The PDK used here is IHP SG13G2 with a modified .lib file: the timing, capacitance and power values were changed, while the .lef, .gds and wire RC files are unchanged. All results below are for the modified .lib, and differ from what the original PDK gives.

`src/rtl/sram_req_ctrl.sv`:
```
// Single-outstanding request controller that drives an OpenRAM-style single-port SRAM macro.
// Byte-addressed valid/ready requests become one registered SRAM strobe and one registered response.
module sram_req_ctrl #(
  parameter int DATA_WIDTH   = 32,
  parameter int ADDR_WIDTH   = 12,
  parameter int READ_LATENCY = 1
) (
  input  logic                  clk_i,
  input  logic                  rst_i,
  input  logic                  req_valid_i,
  output logic                  req_ready_o,
  input  logic                  req_we_i,
  input  logic [31:0]           req_addr_i,
  input  logic [DATA_WIDTH-1:0] req_wdata_i,
  input  logic [3:0]            req_be_i,
  output logic                  rsp_valid_o,
  input  logic                  rsp_ready_i,
  output logic [DATA_WIDTH-1:0] rsp_rdata_o,
  output logic                  rsp_err_o,
  output logic                  sram_csb_o,
  output logic                  sram_web_o,
  output logic [3:0]            sram_wmask_o,
  output logic [ADDR_WIDTH-1:0] sram_addr_o,
  output logic [DATA_WIDTH-1:0] sram_wdata_o,
  input  logic [DATA_WIDTH-1:0] sram_rdata_i
);

  typedef enum logic [1:0] {IDLE, ISSUE, WAIT, RESP} state_t;

  localparam logic [3:0] LAT = 4'(READ_LATENCY);

  state_t     state, state_nxt;
  logic       we_q;
  logic [3:0] cnt;
  logic       accept;
  logic       addr_err;

  assign accept   = req_valid_i && (state == IDLE);
  // Misaligned byte addresses and anything beyond the macro's word range are rejected.
  assign addr_err = (req_addr_i[1:0] != 2'b00) || ((req_addr_i >> (ADDR_WIDTH + 2)) != '0);

  always_ff @(posedge clk_i or posedge rst_i) begin
    if (rst_i) state <= IDLE;
    else       state <= state_nxt;
  end

  always_comb begin
    state_nxt   = state;
    req_ready_o = 1'b0;
    rsp_valid_o = 1'b0;
    case (state)
      IDLE: begin
        req_ready_o = 1'b1;
        if (accept) state_nxt = addr_err ? RESP : ISSUE;
      end
      ISSUE: state_nxt = we_q ? RESP : WAIT;
      WAIT:  if (cnt == 4'd1) state_nxt = RESP;
      RESP: begin
        rsp_valid_o = 1'b1;
        if (rsp_ready_i) state_nxt = IDLE;
      end
      default: state_nxt = IDLE;
    endcase
  end

  // SRAM pins return to their idle values every cycle unless a strobe is being launched.
  always_ff @(posedge clk_i or posedge rst_i) begin
    if (rst_i) begin
      sram_csb_o   <= 1'b1;
      sram_web_o   <= 1'b1;
      sram_wmask_o <= 4'd0;
      sram_addr_o  <= '0;
      sram_wdata_o <= '0;
      we_q         <= 1'b0;
      cnt          <= 4'd0;
      rsp_err_o    <= 1'b0;
      rsp_rdata_o  <= '0;
    end else begin
      sram_csb_o   <= 1'b1;
      sram_web_o   <= 1'b1;
      sram_wmask_o <= 4'd0;
      sram_addr_o  <= '0;
      sram_wdata_o <= '0;
      case (state)
        IDLE: begin
          if (accept) begin
            we_q <= req_we_i;
            if (addr_err) begin
              rsp_err_o   <= 1'b1;
              rsp_rdata_o <= '0;
            end else begin
              sram_csb_o   <= 1'b0;
              sram_web_o   <= ~req_we_i;
              sram_wmask_o <= req_we_i ? req_be_i : 4'd0;
              sram_addr_o  <= req_addr_i[ADDR_WIDTH+1:2];
              sram_wdata_o <= req_we_i ? req_wdata_i : '0;
            end
          end
        end
        ISSUE: begin
          if (we_q) begin
            rsp_err_o   <= 1'b0;
            rsp_rdata_o <= '0;
          end else begin
            cnt <= LAT;
          end
        end
        WAIT: begin
          cnt <= cnt - 4'd1;
          if (cnt == 4'd1) rsp_rdata_o <= sram_rdata_i;
        end
        RESP: begin
          if (rsp_ready_i) begin
            rsp_err_o   <= 1'b0;
            rsp_rdata_o <= '0;
          end
        end
        default: ;
      endcase
    end
  end

endmodule

```
`config.mk`:
```
export PLATFORM = ihp-sg13g2
export DESIGN_NAME = sram_req_ctrl
export DESIGN_NICKNAME = d
export VERILOG_FILES = /design/src/rtl/sram_req_ctrl.sv
export SDC_FILE = /design/constraint.sdc
export NUM_CORES = 1
export LEC_CHECK = 0
export ABC_CLOCK_PERIOD_IN_PS = 5300
export BUFFER_PORTS_ARGS = -buffer_cell sg13g2_buf_2
export CAP_MARGIN = 20
export CORE_MARGIN = 25
export CORE_UTILIZATION = 50
export DETAILED_ROUTE_END_ITERATION = 8
export LIB_FILES = /design/modified/sg13g2_stdcell_typ_1p20V_25C.lib
export PLACE_DENSITY = 0.89
export SLEW_MARGIN = 20
export SYNTH_ARGS = -nofsm -noshare
export SYNTH_HDL_FRONTEND = slang
export SYNTH_SLANG_ARGS = --single-unit
```
`constraint.sdc`:
```
create_clock -name clk_i -period 5.3 [get_ports clk_i]
set_clock_uncertainty 0.15 [all_clocks]
set_input_delay 0.53 -clock clk_i [delete_from_list [all_inputs] [get_ports clk_i]]
set_output_delay 0.53 -clock clk_i [all_outputs]
set_load 0.05 [all_outputs]
```
`ihp-sg13g2_excerpts/config.mk`:
```
# From ihp-sg13g2/config.mk (excerpt)
# The design's config.mk overrides what is set with ?=.
export DONT_USE_CELLS += \
sg13g2_lgcp_1 \
sg13g2_sighold \
sg13g2_slgcp_1 \
sg13g2_dfrbp_2
export CORE_MARGIN ?= 17.5
export PLACE_DENSITY ?= 0.65
export MIN_ROUTING_LAYER    ?= Metal2
export MAX_ROUTING_LAYER    ?= Metal5
```
`ihp-sg13g2_excerpts/tech.lef`:
```
# From ihp-sg13g2/lef/sg13g2_tech.lef (excerpt)
LAYER Metal2
  TYPE ROUTING ;
  DIRECTION VERTICAL ;
  PITCH 0.48 ;
  WIDTH 0.20 ;
END Metal2
LAYER Metal3
  TYPE ROUTING ;
  DIRECTION HORIZONTAL ;
  PITCH 0.42 ;
  WIDTH 0.20 ;
END Metal3
LAYER Metal4
  TYPE ROUTING ;
  DIRECTION VERTICAL ;
  PITCH 0.48 ;
  WIDTH 0.20 ;
END Metal4
LAYER Metal5
  TYPE ROUTING ;
  DIRECTION HORIZONTAL ;
  PITCH 0.42 ;
  WIDTH 0.20 ;
END Metal5
# From ihp-sg13g2/lef/sg13g2_stdcell.lef (excerpt)
SITE CoreSite
  CLASS CORE ;
  SIZE 0.48 BY 3.78 ;
END CoreSite
```
`ihp-sg13g2_excerpts/setRC.tcl`:
```
# From ihp-sg13g2/setRC.tcl (excerpt)
# kohm/um and pF/um, for estimates until the routed wires are extracted.
set_layer_rc -layer Metal2 -resistance 2.53519E-03 -capacitance 1.69121E-04
set_layer_rc -layer Metal3 -resistance 1.54329E-03 -capacitance 1.82832E-04
set_layer_rc -layer Metal4 -resistance 6.31424E-04 -capacitance 1.66454E-04
set_layer_rc -layer Metal5 -resistance 6.84051E-04 -capacitance 8.57431E-05
set_wire_rc -signal -resistance 2.07259E-03 -capacitance 1.73072E-04
set_wire_rc -clock -resistance 2.48603E-03 -capacitance 1.44812E-04
```
`ihp-sg13g2_excerpts/modified/cells.lib`:
```
/* Modified .lib (not the original IHP SG13G2 values) */
/* Excerpt of the modified library that the flow read. Cells: for some kinds of gate, the type with
   the most total area after synthesis of run 1. Some cells of the worst setup path after synthesis
   of run 1 are included. Some of that path's arcs have their delay table, with only the index
   points near the path's slews and loads. Further tables are examples, with their first few index
   points only. Other cells, attributes and tables are omitted. */
/* /design/modified/sg13g2_stdcell_typ_1p20V_25C.lib (modified) */
library (sg13g2_stdcell_typ_1p20V_25C) {
  delay_model : table_lookup;
  capacitive_load_unit (1,pf);
  leakage_power_unit : "1pW";
  time_unit : "1ns";
  voltage_unit : "1V";
  nom_voltage : 1.2;
  power_lut_template (POWER_7x7ds1) {
    variable_1 : input_transition_time;
    variable_2 : total_output_net_capacitance;
  }
  lu_table_template (TIMING_DELAY_7x7ds1) {
    variable_1 : input_net_transition;
    variable_2 : total_output_net_capacitance;
  }
  power_lut_template (passive_POWER_7x1ds1) {
    variable_1 : input_transition_time;
  }
  cell (sg13g2_a22oi_1) {
    area : 10.8486;
    cell_leakage_power : 99.9828;
    pin (Y) {
      direction : "output";
      function : "!((A1*A2)+(B1*B2))";
      max_capacitance : 0.3;
      timing () {
        related_pin : "A1";
        timing_sense : negative_unate;
        timing_type : combinational;
        cell_rise (TIMING_DELAY_7x7ds1) {
          index_1 ("0.0186, 0.0966");
          index_2 ("0.001, 0.0234, 0.039");
          values ( \
            "0.0340674, 0.116897, 0.173717", \
            "0.0516776, 0.137879, 0.194935" \
          );
        }
      }
    }
    pin (A1) {
      direction : "input";
      capacitance : 0.00322775;
    }
    pin (A2) {
      direction : "input";
      capacitance : 0.00321952;
    }
    pin (B1) {
      direction : "input";
      capacitance : 0.00315938;
    }
    pin (B2) {
      direction : "input";
      capacitance : 0.00313601;
    }
  }
  cell (sg13g2_and2_1) {
    area : 9.072;
    cell_leakage_power : 82.566;
    pin (X) {
      direction : "output";
      function : "(A*B)";
      max_capacitance : 0.3;
      timing () {
        related_pin : "B";
        timing_sense : positive_unate;
        timing_type : combinational;
        cell_rise (TIMING_DELAY_7x7ds1) {
          index_1 ("0.0186, 0.0966, 0.174");
          index_2 ("0.001, 0.0234");
          values ( \
            "0.061652, 0.121545", \
            "0.0885503, 0.14913", \
            "0.106888, 0.16851" \
          );
        }
      }
      internal_power () {
        related_pin : "B";
        rise_power (POWER_7x7ds1) {
          index_1 ("0.0186, 0.0966");
          index_2 ("0.001, 0.0234");
          values ( \
            "0.00754897, 0.00793777", \
            "0.0073108, 0.00765885" \
          );
        }
      }
    }
    pin (A) {
      direction : "input";
      capacitance : 0.00259341;
    }
    pin (B) {
      direction : "input";
      capacitance : 0.00258684;
    }
  }
  cell (sg13g2_buf_8) {
    area : 23.5872;
    cell_leakage_power : 360.199;
    pin (X) {
      direction : "output";
      function : "A";
      max_capacitance : 2.4;
      timing () {
        related_pin : "A";
        timing_sense : positive_unate;
        timing_type : combinational;
        cell_rise (TIMING_DELAY_7x7ds1) {
          index_1 ("0.0186, 0.0966, 0.174");
          index_2 ("0.001, 0.1872");
          values ( \
            "0.0357571, 0.082375", \
            "0.0599542, 0.107325", \
            "0.0756966, 0.124324" \
          );
        }
      }
    }
    pin (A) {
      direction : "input";
      capacitance : 0.0116495;
    }
  }
  cell (sg13g2_dfrbpq_1) {
    area : 48.9888;
    cell_leakage_power : 336.941;
    pin (Q) {
      direction : "output";
      function : "IQ";
      max_capacitance : 0.3;
      timing () {
        related_pin : "CLK";
        timing_sense : non_unate;
        timing_type : rising_edge;
        cell_rise (TIMING_DELAY_7x7ds1) {
          index_1 ("0.0186, 0.0966, 0.174");
          index_2 ("0.001, 0.0234, 0.039");
          values ( \
            "0.143807, 0.203832, 0.243682", \
            "0.178372, 0.238926, 0.278883", \
            "0.201988, 0.26243, 0.302377" \
          );
        }
      }
    }
    pin (CLK) {
      direction : "input";
      capacitance : 0.00304665;
      internal_power () {
        rise_power (passive_POWER_7x1ds1) {
          index_1 ("0.0186, 0.0966, 0.174");
          values ( \
            "0.0125934, 0.012153, 0.0121831" \
          );
        }
      }
    }
    pin (D) {
      direction : "input";
      capacitance : 0.00156158;
    }
    pin (RESET_B) {
      direction : "input";
      capacitance : 0.00559533;
    }
    ff (IQ,IQN) {
      clear : "RESET_B'";
      clocked_on : "CLK";
      next_state : "D";
    }
  }
  cell (sg13g2_inv_1) {
    area : 5.4432;
    cell_leakage_power : 55.4428;
    pin (Y) {
      direction : "output";
      function : "!(A)";
      max_capacitance : 0.3;
      timing () {
        related_pin : "A";
        timing_sense : negative_unate;
        timing_type : combinational;
        cell_rise (TIMING_DELAY_7x7ds1) {
          index_1 ("0.0186, 0.0966");
          index_2 ("0.001, 0.0234, 0.039");
          values ( \
            "0.0170687, 0.0704644, 0.106354", \
            "0.0330617, 0.105725, 0.143044" \
          );
        }
      }
    }
    pin (A) {
      direction : "input";
      capacitance : 0.00369901;
    }
  }
  cell (sg13g2_mux2_1) {
    area : 18.144;
    cell_leakage_power : 137.95;
    pin (X) {
      direction : "output";
      function : "(!S*A0)+(S*A1)";
      max_capacitance : 0.3;
      timing () {
        related_pin : "A0";
        timing_sense : positive_unate;
        timing_type : combinational;
        cell_rise (TIMING_DELAY_7x7ds1) {
          index_1 ("0.0186, 0.0966, 0.174");
          index_2 ("0.001, 0.0234, 0.039");
          values ( \
            "0.0544337, 0.103091, 0.133675", \
            "0.0789026, 0.127789, 0.15844", \
            "0.0955535, 0.145055, 0.175805" \
          );
        }
      }
      internal_power () {
        related_pin : "S";
        rise_power (POWER_7x7ds1) {
          index_1 ("0.0186, 0.0966, 0.174");
          index_2 ("0.001, 0.0234");
          values ( \
            "0.00980291, 0.010214", \
            "0.00970426, 0.0100945", \
            "0.00967057, 0.00998431" \
          );
        }
      }
    }
    pin (A0) {
      direction : "input";
      capacitance : 0.00255811;
    }
    pin (A1) {
      direction : "input";
      capacitance : 0.00265384;
    }
    pin (S) {
      direction : "input";
      capacitance : 0.00464629;
    }
  }
  cell (sg13g2_nand3b_1) {
    area : 12.7008;
    cell_leakage_power : 71.2977;
    pin (Y) {
      direction : "output";
      function : "!(!A_N*B*C)";
      max_capacitance : 0.3;
    }
    pin (A_N) {
      direction : "input";
      capacitance : 0.00237814;
    }
    pin (B) {
      direction : "input";
      capacitance : 0.00318121;
    }
    pin (C) {
      direction : "input";
      capacitance : 0.00319913;
    }
  }
  cell (sg13g2_nand4_1) {
    area : 10.8864;
    pin (Y) {
      direction : "output";
      function : "!(A*B*C*D)";
      max_capacitance : 0.3;
      timing () {
        related_pin : "D";
        timing_sense : negative_unate;
        timing_type : combinational;
        cell_fall (TIMING_DELAY_7x7ds1) {
          index_1 ("0.0186, 0.0966, 0.174");
          index_2 ("0.001, 0.0234");
          values ( \
            "0.0788085, 0.247845", \
            "0.103354, 0.275486", \
            "0.120175, 0.297764" \
          );
        }
      }
    }
    pin (A) {
      direction : "input";
      capacitance : 0.003072;
    }
    pin (B) {
      direction : "input";
      capacitance : 0.00322106;
    }
    pin (C) {
      direction : "input";
      capacitance : 0.0032411;
    }
    pin (D) {
      direction : "input";
      capacitance : 0.00320929;
    }
  }
  cell (sg13g2_nor4_2) {
    area : 21.7728;
    cell_leakage_power : 117.726;
    pin (Y) {
      direction : "output";
      function : "!(A+B+C+D)";
      max_capacitance : 0.6;
      timing () {
        related_pin : "A";
        timing_sense : negative_unate;
        timing_type : combinational;
        cell_rise (TIMING_DELAY_7x7ds1) {
          index_1 ("0.0186, 0.0966, 0.174");
          index_2 ("0.001, 0.0468");
          values ( \
            "0.126773, 0.44017", \
            "0.155792, 0.469817", \
            "0.174778, 0.492086" \
          );
        }
      }
    }
    pin (A) {
      direction : "input";
      capacitance : 0.0071986;
    }
    pin (B) {
      direction : "input";
      capacitance : 0.00714645;
    }
    pin (C) {
      direction : "input";
      capacitance : 0.00709007;
    }
    pin (D) {
      direction : "input";
      capacitance : 0.00691746;
    }
  }
  cell (sg13g2_o21ai_1) {
    area : 9.072;
    cell_leakage_power : 98.7792;
    pin (Y) {
      direction : "output";
      function : "!((A1+A2)*B1)";
      max_capacitance : 0.3;
      timing () {
        related_pin : "A1";
        timing_sense : negative_unate;
        timing_type : combinational;
        cell_rise (TIMING_DELAY_7x7ds1) {
          index_1 ("0.0186, 0.0966");
          index_2 ("0.001, 0.0234");
          values ( \
            "0.0421101, 0.140885", \
            "0.0600694, 0.1613" \
          );
        }
      }
    }
    pin (A1) {
      direction : "input";
      capacitance : 0.00350641;
    }
    pin (A2) {
      direction : "input";
      capacitance : 0.00347422;
    }
    pin (B1) {
      direction : "input";
      capacitance : 0.00333802;
    }
  }
  cell (sg13g2_xor2_1) {
    area : 14.5152;
    cell_leakage_power : 138.613;
    pin (X) {
      direction : "output";
      function : "(A^B)";
      max_capacitance : 0.3;
      timing () {
        related_pin : "A";
        timing_sense : non_unate;
        timing_type : combinational;
        cell_rise (TIMING_DELAY_7x7ds1) {
          index_1 ("0.0186, 0.0966");
          index_2 ("0.001, 0.0234, 0.039");
          values ( \
            "0.038172, 0.123934, 0.182671", \
            "0.0567707, 0.145449, 0.204378" \
          );
        }
      }
    }
    pin (A) {
      direction : "input";
      capacitance : 0.00626234;
    }
    pin (B) {
      direction : "input";
      capacitance : 0.00559781;
    }
  }
}
```
Results with the modified .lib:
* Cells and area after synthesis of run 1, for the excerpt's cell types *
cells by type
  library cell                   number  total area (µm²)
  dfrbpq_1                       90      4409.0
  and2_1                         83      753.0
  mux2_1                         33      598.8
  nor4_2                         5       108.9
  buf_8                          3       70.8
  o21ai_1                        7       63.5
  inv_1                          7       38.1
  a22oi_1                        3       32.5
  nand3b_1                       2       25.4
  xor2_1                         1       14.5
  nand4_1                        1       10.9
  types not in the excerpt (13)  28      288.5
  all cells                      263     6413.8

* Slew, load and delay along the worst setup path after synthesis of run 1 *
No wires, ideal clock.

start of the path
  kind = input to register
  arrival at the input port = 0.5300 ns

arc by arc
  library cell  pins    transitions   slew at the input (ns)  load (pF)  cell delay (ns)
  nor4_2        A to Y  fall to rise  0.0000                  0.0033     0.1359
  nand4_1       D to Y  rise to fall  0.1031                  0.0145     0.2088
  nor3_2        B to Y  fall to rise  0.2013                  0.0137     0.1934
  and2_1        B to X  rise to rise  0.1576                  0.0052     0.1147
  buf_4         A to X  rise to rise  0.0333                  0.0540     0.0782
  buf_8         A to X  rise to rise  0.0446                  0.0264     0.0502
  and2_1        B to X  rise to rise  0.0178                  0.0016     0.0628

end of the path
  arrival = 1.3740 ns
  data required time = 5.0442 ns
  setup slack = 3.6702 ns

Results with the modified .lib:
==> flow_metrics.tcl, run 1 <==
set metrics [dict create \
    final.setup.tns_ps 0 \
    rsz0062_at_grt "no" \
    cp.required_ps 5270 \
    grt_pass1_wl_um 22100 \
    cts_hold_buf 0 \
    slew_headroom_pct 84.0 \
    drt_wl_total_um 15900 \
    antenna_found_initial 0 \
    post_drt_wl_per_cell_um 32.1 \
    cts_root_buffer "buf_4" \
    io_buffer_count 189 \
    vias_per_cell 5.34 \
    dp_hpwl_um 13500 \
    synth-xor-area-share_pct 0.226 \
    area_delta_synth_final_pct 34.7 \
    final_layout_size_suffix_gt1_share_pct 43.3 \
    period_needed_ps 1850 \
    die_h_um 163 \
    maxCapViolCount 0 \
    violations "fanout limit" \
    p_leak_nw 209 \
    gr-total-overflow 0 \
    fill_cells 539 \
    dp.cells 471 \
    synth_seq_cells 90 \
    synthesis.nets 368 \
    fp.coreArea_sq_um 12400 \
    numClockSinks 90 \
    status "finished with violations" \
    timing.final.max_slew_violations 0 \
    final_nets 595 \
    fin_cells 494 \
    die_w_um 163 \
    r2r_setup_slack_ps 3450 \
    ir_worst_vdd_mv 4.93 \
    start_util_pct 51.9 \
    final-setup-viol-count 0 \
    cts_buffer_depth 2 \
    synth_comb_area_leader "simple AND/OR/NAND/NOR gates" \
    endpoint_kind "register" \
    synth_mux_area_share_pct 9.93 \
    grt_pass1_vias 2776 \
    place.gp.congestion 0.593 \
    pin_count 190 \
    cts_tree "built" \
    p_per_area_nw_per_um2 290 \
    yosysMostFrequentCell "dfrbpq_1" \
    crit_fanout 8 \
    post-route-period-util_pct 35.0 \
    postCtsSetupRepairBufs 0 \
    synthSimpleGateAreaFrac_pct 16.1 \
    cp-start-kind "register" \
    seq_area_sq_um 4410 \
    drtIter0Drc 145 \
    ys_warn_count 1 \
    cts.clk_slew.worst_paths_ps 20 \
    track_usage_pct 7.92 \
    ant_nets 0 \
    hold_viol 0 \
    synth_cells 263 \
    netlist.area_leader.share_pct 68.7 \
    route.detailed.drc 0 \
    cts_resized 0 \
    synth_area_per_cell_sq_um 24.4 \
    crit_type "reg -> reg" \
    synthTopCellsByCount "dfrbpq_1 (90), and2_1 (83), mux2_1 (33)" \
    cts-buffers-inserted 17 \
    n_antenna_cell 0 \
    synth_compound_area_share_pct 2.01 \
    synth_area_sq_um 6410 \
    dr_total_vias 2636 \
    worstMarginPinSlew_ps 401 \
    synth_cell_types 24 \
    arrival_ps 1830 \
    grt_max_degree 17 \
    cts_max_level 4 \
    seq_area_frac_synth_pct 68.7 \
    ys.flop_type "dfrbpq_1" \
    multiInputGateArea_sq_um 1810 \
    synth_largest_area_cell "dfrbpq_1" \
    taps 0 \
    fanout_violations 1 \
    fp-row-count 29 \
    clk_latency_ps 230 \
    yosys-top-cells-area "dfrbpq_1 (69%), and2_1 (12%), mux2_1 (9.3%), nor4_2 (1.7%), buf_8 (1.1%)" \
    first_pass_iters 4 \
    die_area_sq_um 26700 \
    fmax_ghz 0.540 \
    min_path_type "reg -> reg" \
]
cells by family after synthesis:
| family | count (synthesis) |
|---|---|
| simple gates | 105 |
| mux | 34 |
| compound gates | 13 |
| xor+xnor | 1 |
| buf+inv | 20 |
| flops | 90 |
final timing paths:
kind,start,endpoint,cells after the start
worst max-delay path,cnt[0],rsp_rdata_o[22],9
worst min-delay path,rsp_err_o,rsp_err_o,2
worst max register to register,cnt[0],rsp_rdata_o[22],9
worst min register to register,rsp_err_o,rsp_err_o,2
max in group asynchronous,rst_i,rsp_rdata_o[5],5
min in group asynchronous,rst_i,sram_wmask_o[2],2
layout by cell type, fill, tap and decap left out:
master,synthesis,routed
nand4_1,1,1
mux4_1,1,1
dfrbpq_1,90,90
nor4_2,5,5
nand3b_1,2,2
nand2_1,3,3
a22oi_1,3,3
buf_1,6,38
nor4_1,2,2
nor2b_1,3,3
a221oi_1,1,1
nor2_2,2,2
nor3_1,1,1
buf_4,1,1
xor2_1,1,1
buf_8,3,16
and2_1,83,83
mux2_1,33,33
inv_1,7,7
nor3_2,1,1
buf_2,3,189
a21oi_1,2,2
o21ai_1,7,7
nor2_1,2,2
critical path: stages, from the launching register on:
cell      delay, ps
dfrbpq_1        170
inv_1            70
nor4_2          230
nor2b_1         110
nor4_2          390
buf_1           140
buf_1           130
buf_1           110
buf_1           130
mux2_1          130
report_power, final:
group | switching, W | internal [W] | total (W)
Combinational | 0.000380 | 0.000325 | 0.000705
Clock | 0.000186 | 0.000277 | 0.000464
Sequential | 0.0000593 | 0.00128 | 0.00134
registers in the layout, indices dropped and copies added, names as in the netlist:
register      flops
rsp_err_o         1
sram_addr_o      12
sram_wdata_o     32
sram_csb_o        1
sram_web_o        1
sram_wmask_o      4
cnt               4
state             2
rsp_rdata_o      32
we_q              1
per-layer routing:
layer	track usage (%)	wire length, um	vias to the layer above
Metal1	-	-	1400
Metal2	23.1	10000	1185
Metal3	9.89	5530	51
Metal4	0.275	309	0
Metal5	0	0	-
per-stage QoR:
step                      hold slack (ps)  power (W)  setup WS, ps  instance area (sq um)  util [%]
after floorplan                       107    0.00185          3030                   6410         -
after global placement               97.3    0.00203          3300                   8200      66.4
after detailed placement             97.8    0.00206          3230                   8200      66.4
after CTS                             101    0.00252          3440                   8640      69.9
after global routing                  110    0.00259          3300                   8640      69.9
final                                 102    0.00251          3450                   8640      69.9
final cells by class:
cell class	count	share of cell area (%)
clock buffers	23	5.04
inverters	7	0.441
multi-input cells	153	21.0
flip-flops and latches	90	51.0
repair buffers	221	22.5
Power figures use the tool's default switching activity.
==> run 2, diff against run 1 <==
Settings changed: ABC_CLOCK_PERIOD_IN_PS 5300 to 1880, CORE_UTILIZATION 50 to 47, PLACE_DENSITY 0.89 to 0.85.
Clock period 5.3 ns to 1.88 ns, I/O delays scaled along.
Results with the modified .lib:
==> run 2 against run 1 <==
  * The flow still finishes with violations (fanout limit)
  * Largest power group unchanged
  * Combinational power rose to 3.1 times the previous value
  * Maximum frequency up 14%
  * Critical path depth shrank 2
  * Clock power rose to 2.8 times the previous value
  * Worst setup slack worse by 3200 ps
  * Highest routed layer unchanged
  * Wire length up 16%
  * Design area up 15%
==> flow_metrics.tcl, run 2 (same netlist as run 1, synthesis figures left out) <==
set metrics [dict create \
    maxCapViolCount 0 \
    rsz0062_at_grt "no" \
    worstMarginPinSlew_ps 406 \
    io_buffer_count 189 \
    cts.clk_slew.worst_paths_ps 20 \
    fp.coreArea_sq_um 13200 \
    place.gp.congestion 0.606 \
    n_antenna_cell 0 \
    r2r_cells 7 \
    final-setup-viol-count 0 \
    fp-row-count 30 \
    cts_max_level 4 \
    arrival_ps 1590 \
    timing.final.max_slew_violations 0 \
    post_drt_wl_per_cell_um 32.2 \
    reg_top3 "rsp_rdata_o: 32 flops, sram_wdata_o: 32 flops, sram_addr_o: 12 flops" \
    period_needed_ps 1620 \
    dp_hpwl_um 13200 \
    start_util_pct 48.7 \
    crit_fanout 8 \
    fmax_ghz 0.618 \
    cts_resized 0 \
    antenna_found_initial 0 \
    hold_viol 0 \
    placed_area_sq_um 8220 \
    final.setup.tns_ps 0 \
    seq_area_sq_um 4410 \
    cp.required_ps 1850 \
    ir_worst_vdd_mv 12.4 \
    p_per_area_nw_per_um2 730 \
    final_cell_mix "buf_2 (190), dfrbpq_1 (90), and2_1 (83), dlygate4sd3_1 (78), buf_1 (38)" \
    clk_latency_ps 230 \
    dr_total_vias 3084 \
    status "finished with violations" \
    fill_cells 494 \
    final_nets 674 \
    numClockSinks 90 \
    fanout_violations 1 \
    area_delta_synth_final_pct 54.7 \
    layout_commonest_cell "buf_2" \
    grt_max_degree 17 \
    grt_pass1_wl_um 26000 \
    crit_type "reg -> reg" \
    die_w_um 167 \
    drt_wl_total_um 18400 \
    gr-total-overflow 0 \
    final_layout_size_suffix_gt1_share_pct 37.7 \
    p_leak_nw 204 \
    track_usage_pct 8.54 \
    post-route-period-util_pct 86.1 \
    p_total_w 0.00725 \
    fin_util_pct 75.3 \
    dp.cells 472 \
    cts_tree "built" \
    vias_per_cell 5.38 \
    ant_nets 0 \
    cts_root_buffer "buf_4" \
    cts-buffers-inserted 17 \
    violations "fanout limit" \
    pin_count 190 \
    cts_buffer_depth 2 \
    design_area_sq_um 9920 \
    slew_headroom_pct 83.8 \
    taps 0 \
    die_area_sq_um 27800 \
    grt_pass1_vias 3178 \
    route.detailed.drc 0 \
    min_path_type "in -> reg" \
    die_h_um 167 \
    holdPathStages 3 \
    endpoint_kind "register" \
    first_pass_iters 4 \
    drtIter0Drc 247 \
    cp-start-kind "register" \
    multiInputGateArea_sq_um 1810 \
    fin_cells 573 \
]
==> run 2: repair_timing <==
action / in CTS / in global routing
endpoints found under the hold margin: 72 / 5
hold buffers: 73 / 5
setup buffers: 0 / 0
==> run 2: critical path: stages, from the launching register on <==
cell,delay (ps)
dfrbpq_1,170
inv_1,60
nor4_2,220
nor2b_1,100
nor4_2,390
buf_2,150
buf_1,130
mux2_1,140
==> run 2: area by class of cell <==
| type | count | share of cell area, % |
|---|---|---|
| multi-input cells | 153 | 18.2 |
| flip-flops and latches | 90 | 44.4 |
| repair buffers | 300 | 32.5 |
| clock buffers | 23 | 4.39 |
| inverters | 7 | 0.402 |
==> run 2: report_power, final <==
group / switching, W / internal, W
Combinational: 0.00113 / 0.00103
Sequential: 0.000171 / 0.00360
Clock: 0.000529 / 0.000782
Total: 0.00183 / 0.00542
==> run 2: final timing paths <==
kind	from	end	slack [ps]
setup / recovery	cnt[0]	rsp_rdata_o[15]	260
hold / removal	sram_rdata_i[17]	rsp_rdata_o[17]	10
setup reg to reg	cnt[0]	rsp_rdata_o[15]	260
hold reg to reg	rsp_rdata_o[13]	rsp_rdata_o[13]	110
max in group asynchronous	rst_i	rsp_rdata_o[26]	1070
min in group asynchronous	rst_i	sram_wdata_o[15]	40
==> run 2: per-stage QoR <==
step	setup WS [ps]	hold WS, ps
3_3_place_gp	385	91.4
4_1_cts	250	0.468
6_report	261	10.3
5_1_grt	165	-0.104
3_5_place_dp	244	102
2_1_floorplan	452	101
==> run 2: layer usage <==
layer / vias to the layer above / global-route usage (%) / wire [um]
Metal1: 1559 / - / -
Metal2: 1460 / 24.6 / 11500
Metal3: 65 / 11.1 / 6610
Metal4: 0 / 0 / 351
Metal5: - / 0 / 0
==> run 3, diff against run 2 <==
Settings changed: ABC_CLOCK_PERIOD_IN_PS 1880 to 1600.
Clock period 1.88 ns to 1.6 ns, I/O delays scaled along.
Results with the modified .lib:
==> run 3 against run 2 <==
  * Flip-flop and latch count unchanged
  * Power grew 19%
  * Via count increased by 2.8%
  * Cell count rose by 3.3%
  * Combinational power grew 22%
  * Worst setup slack worse by 110 ps
  * The flow still finishes with violations (fanout limit)
==> flow_metrics.tcl, run 3 (same netlist as run 1, synthesis figures left out) <==
set metrics [dict create \
    cts.clk_slew.worst_paths_ps 20 \
    crit_fanout 8 \
    gr-total-overflow 0 \
    hold_viol 0 \
    worstMarginPinSlew_ps 220 \
    slew_headroom_pct 91.2 \
    first_pass_iters 4 \
    min_path_type "reg -> reg" \
    post_drt_wl_per_cell_um 32.5 \
    r2r_setup_slack_ps 150 \
    cp.required_ps 1570 \
    maxCapViolCount 0 \
    fin_cells 592 \
    wl_metal4_um 560 \
    fp.coreArea_sq_um 13200 \
    rsz0062_at_grt "no" \
    track_usage_pct 9.18 \
    cts_tree "built" \
    dr_total_vias 3169 \
    worst-path-buf-inv 2 \
    layout_commonest_cell "buf_2" \
    wl_metal2_um 12000 \
    p_per_area_nw_per_um2 850 \
    slowest_stage "dfrbpq_1" \
    die_h_um 167 \
    start_util_pct 48.7 \
    taps 0 \
    grtUsagemetal4_pct 0.127 \
    crit_type "reg -> reg" \
    vias_per_cell 5.35 \
    top_usage_layer "Metal2" \
    metal3WireLength_um 6680 \
    n_antenna_cell 0 \
    cts_buffer_depth 2 \
    grt_max_degree 17 \
    grt_pass1_vias 3258 \
    pin_count 190 \
    placed_area_sq_um 8280 \
    grt_pass1_wl_um 27500 \
    place.gp.congestion 0.601 \
    cts_max_level 4 \
    area_delta_synth_final_pct 58.1 \
    fp-row-count 30 \
    r2r_cells 7 \
    fin_util_pct 77.0 \
    design_area_sq_um 10100 \
    final_nets 693 \
    metal3_usage_pct 11.4 \
    crit_path_cell_trace "nor2_2 -> nand4_1 -> nor3_2 -> and2_1 -> buf_2 -> buf_2 -> and2_1" \
    dp.cells 480 \
    grt.metal2_usage_pct 27.0 \
    r2r_start "state[1]" \
    timing.final.max_slew_violations 0 \
    io_buffer_count 189 \
    period_needed_ps 1450 \
    p_total_w 0.00862 \
    fmax_ghz 0.689 \
    critical_path.top_delay_family "simple AND/OR/NAND/NOR gates" \
    numClockSinks 90 \
    fanout_violations 1 \
    hold_end "rsp_err_o" \
    cts-buffers-inserted 17 \
    dp_hpwl_um 13500 \
    p_leak_nw 200 \
    clk_latency_ps 230 \
    slowest_delay_ps 230 \
    endpoint_kind "register" \
    die_area_sq_um 27800 \
    antenna_found_initial 0 \
    violations "fanout limit" \
    drtIter0Drc 196 \
    die_w_um 167 \
    final_layout_size_suffix_gt1_share_pct 36.8 \
    ant_nets 0 \
    cts_root_buffer "buf_4" \
    reg_top3 "rsp_rdata_o: 32 flops, sram_wdata_o: 32 flops, sram_addr_o: 12 flops" \
    final_cell_mix "buf_2 (192), dfrbpq_1 (90), dlygate4sd3_1 (86), and2_1 (83), buf_1 (47)" \
    route.detailed.drc 0 \
    post-route-period-util_pct 90.8 \
    cts_resized 0 \
    final-setup-viol-count 0 \
    hp-start "rsp_err_o" \
    rr_endpoint "sram_wdata_o[21]" \
    holdPathStages 2 \
    status "finished with violations" \
    ir_worst_vdd_mv 24.3 \
    cp-start-kind "register" \
    arrival_ps 1430 \
    drt_wl_total_um 19200 \
]
-- run 3: cell types whose count changed in the layout (fill, tap and decap cells not counted) --
| cell | previous run | this run |
|---|---|---|
| buf_1 | 38 | 47 |
| buf_2 | 190 | 192 |
| dlygate4sd3_1 | 78 | 86 |
-- run 3: worst max path at each step --
stage	startpoint	to	cells past startpoint
final	state[1]	sram_wdata_o[21]	7
after CTS	state[1]	sram_wdata_o[20]	7
after floorplan	state[0]	sram_wdata_o[0]	7
after global routing	state[1]	sram_wdata_o[21]	7
after detailed placement	cnt[0]	rsp_rdata_o[27]	6
after global placement	cnt[0]	rsp_rdata_o[12]	6
-- run 3: final cells by class --
type | count | area, sq um
Sequential cell | 90 | 4410
Timing Repair Buffer | 319 | 3440
Fill cell | 457 | 3030
Multi-Input combinational cell | 153 | 1810
Clock buffer | 23 | 435
Inverter | 7 | 39.9
-- run 3: metrics by stage --
step | setup TNS (ps) | hold slack [ps] | setup slack, ps
floorplan | 0 | 73.4 | 172
global placement | 0 | 91.6 | 23.9
detailed placement | -597 | 89.4 | -44.3
CTS | 0 | 1.96 | 195
global route | 0 | 113 | 56.8
finish | 0 | 93.9 | 148
-- run 3: metal layers --
layer,share of wire (%),vias to the layer above
Metal5,0.026,-
Metal4,2.9,3
Metal3,35,88
Metal2,62,1482
Metal1,-,1596
-- run 3: timing repair --
action                                 4_1_cts  5_1_grt
hold buffers                                85        1
setup endpoints to repair                   16        0
endpoints found under the hold margin       84        3
setup buffers                                3        0
-- run 3: worst reg2reg max path: cells and delay by family, from the launching register on --
kind / cells / stage delay [ps]
simple gates: 5 / 780
flops: 1 / 230
buf+inv: 2 / 180
-- run 3: power breakdown --
part | switching [W] | internal, W
clock | 0.000643 | 0.000919
sequential | 0.000186 | 0.00423
combinational | 0.00135 | 0.00129
total | 0.00218 | 0.00644
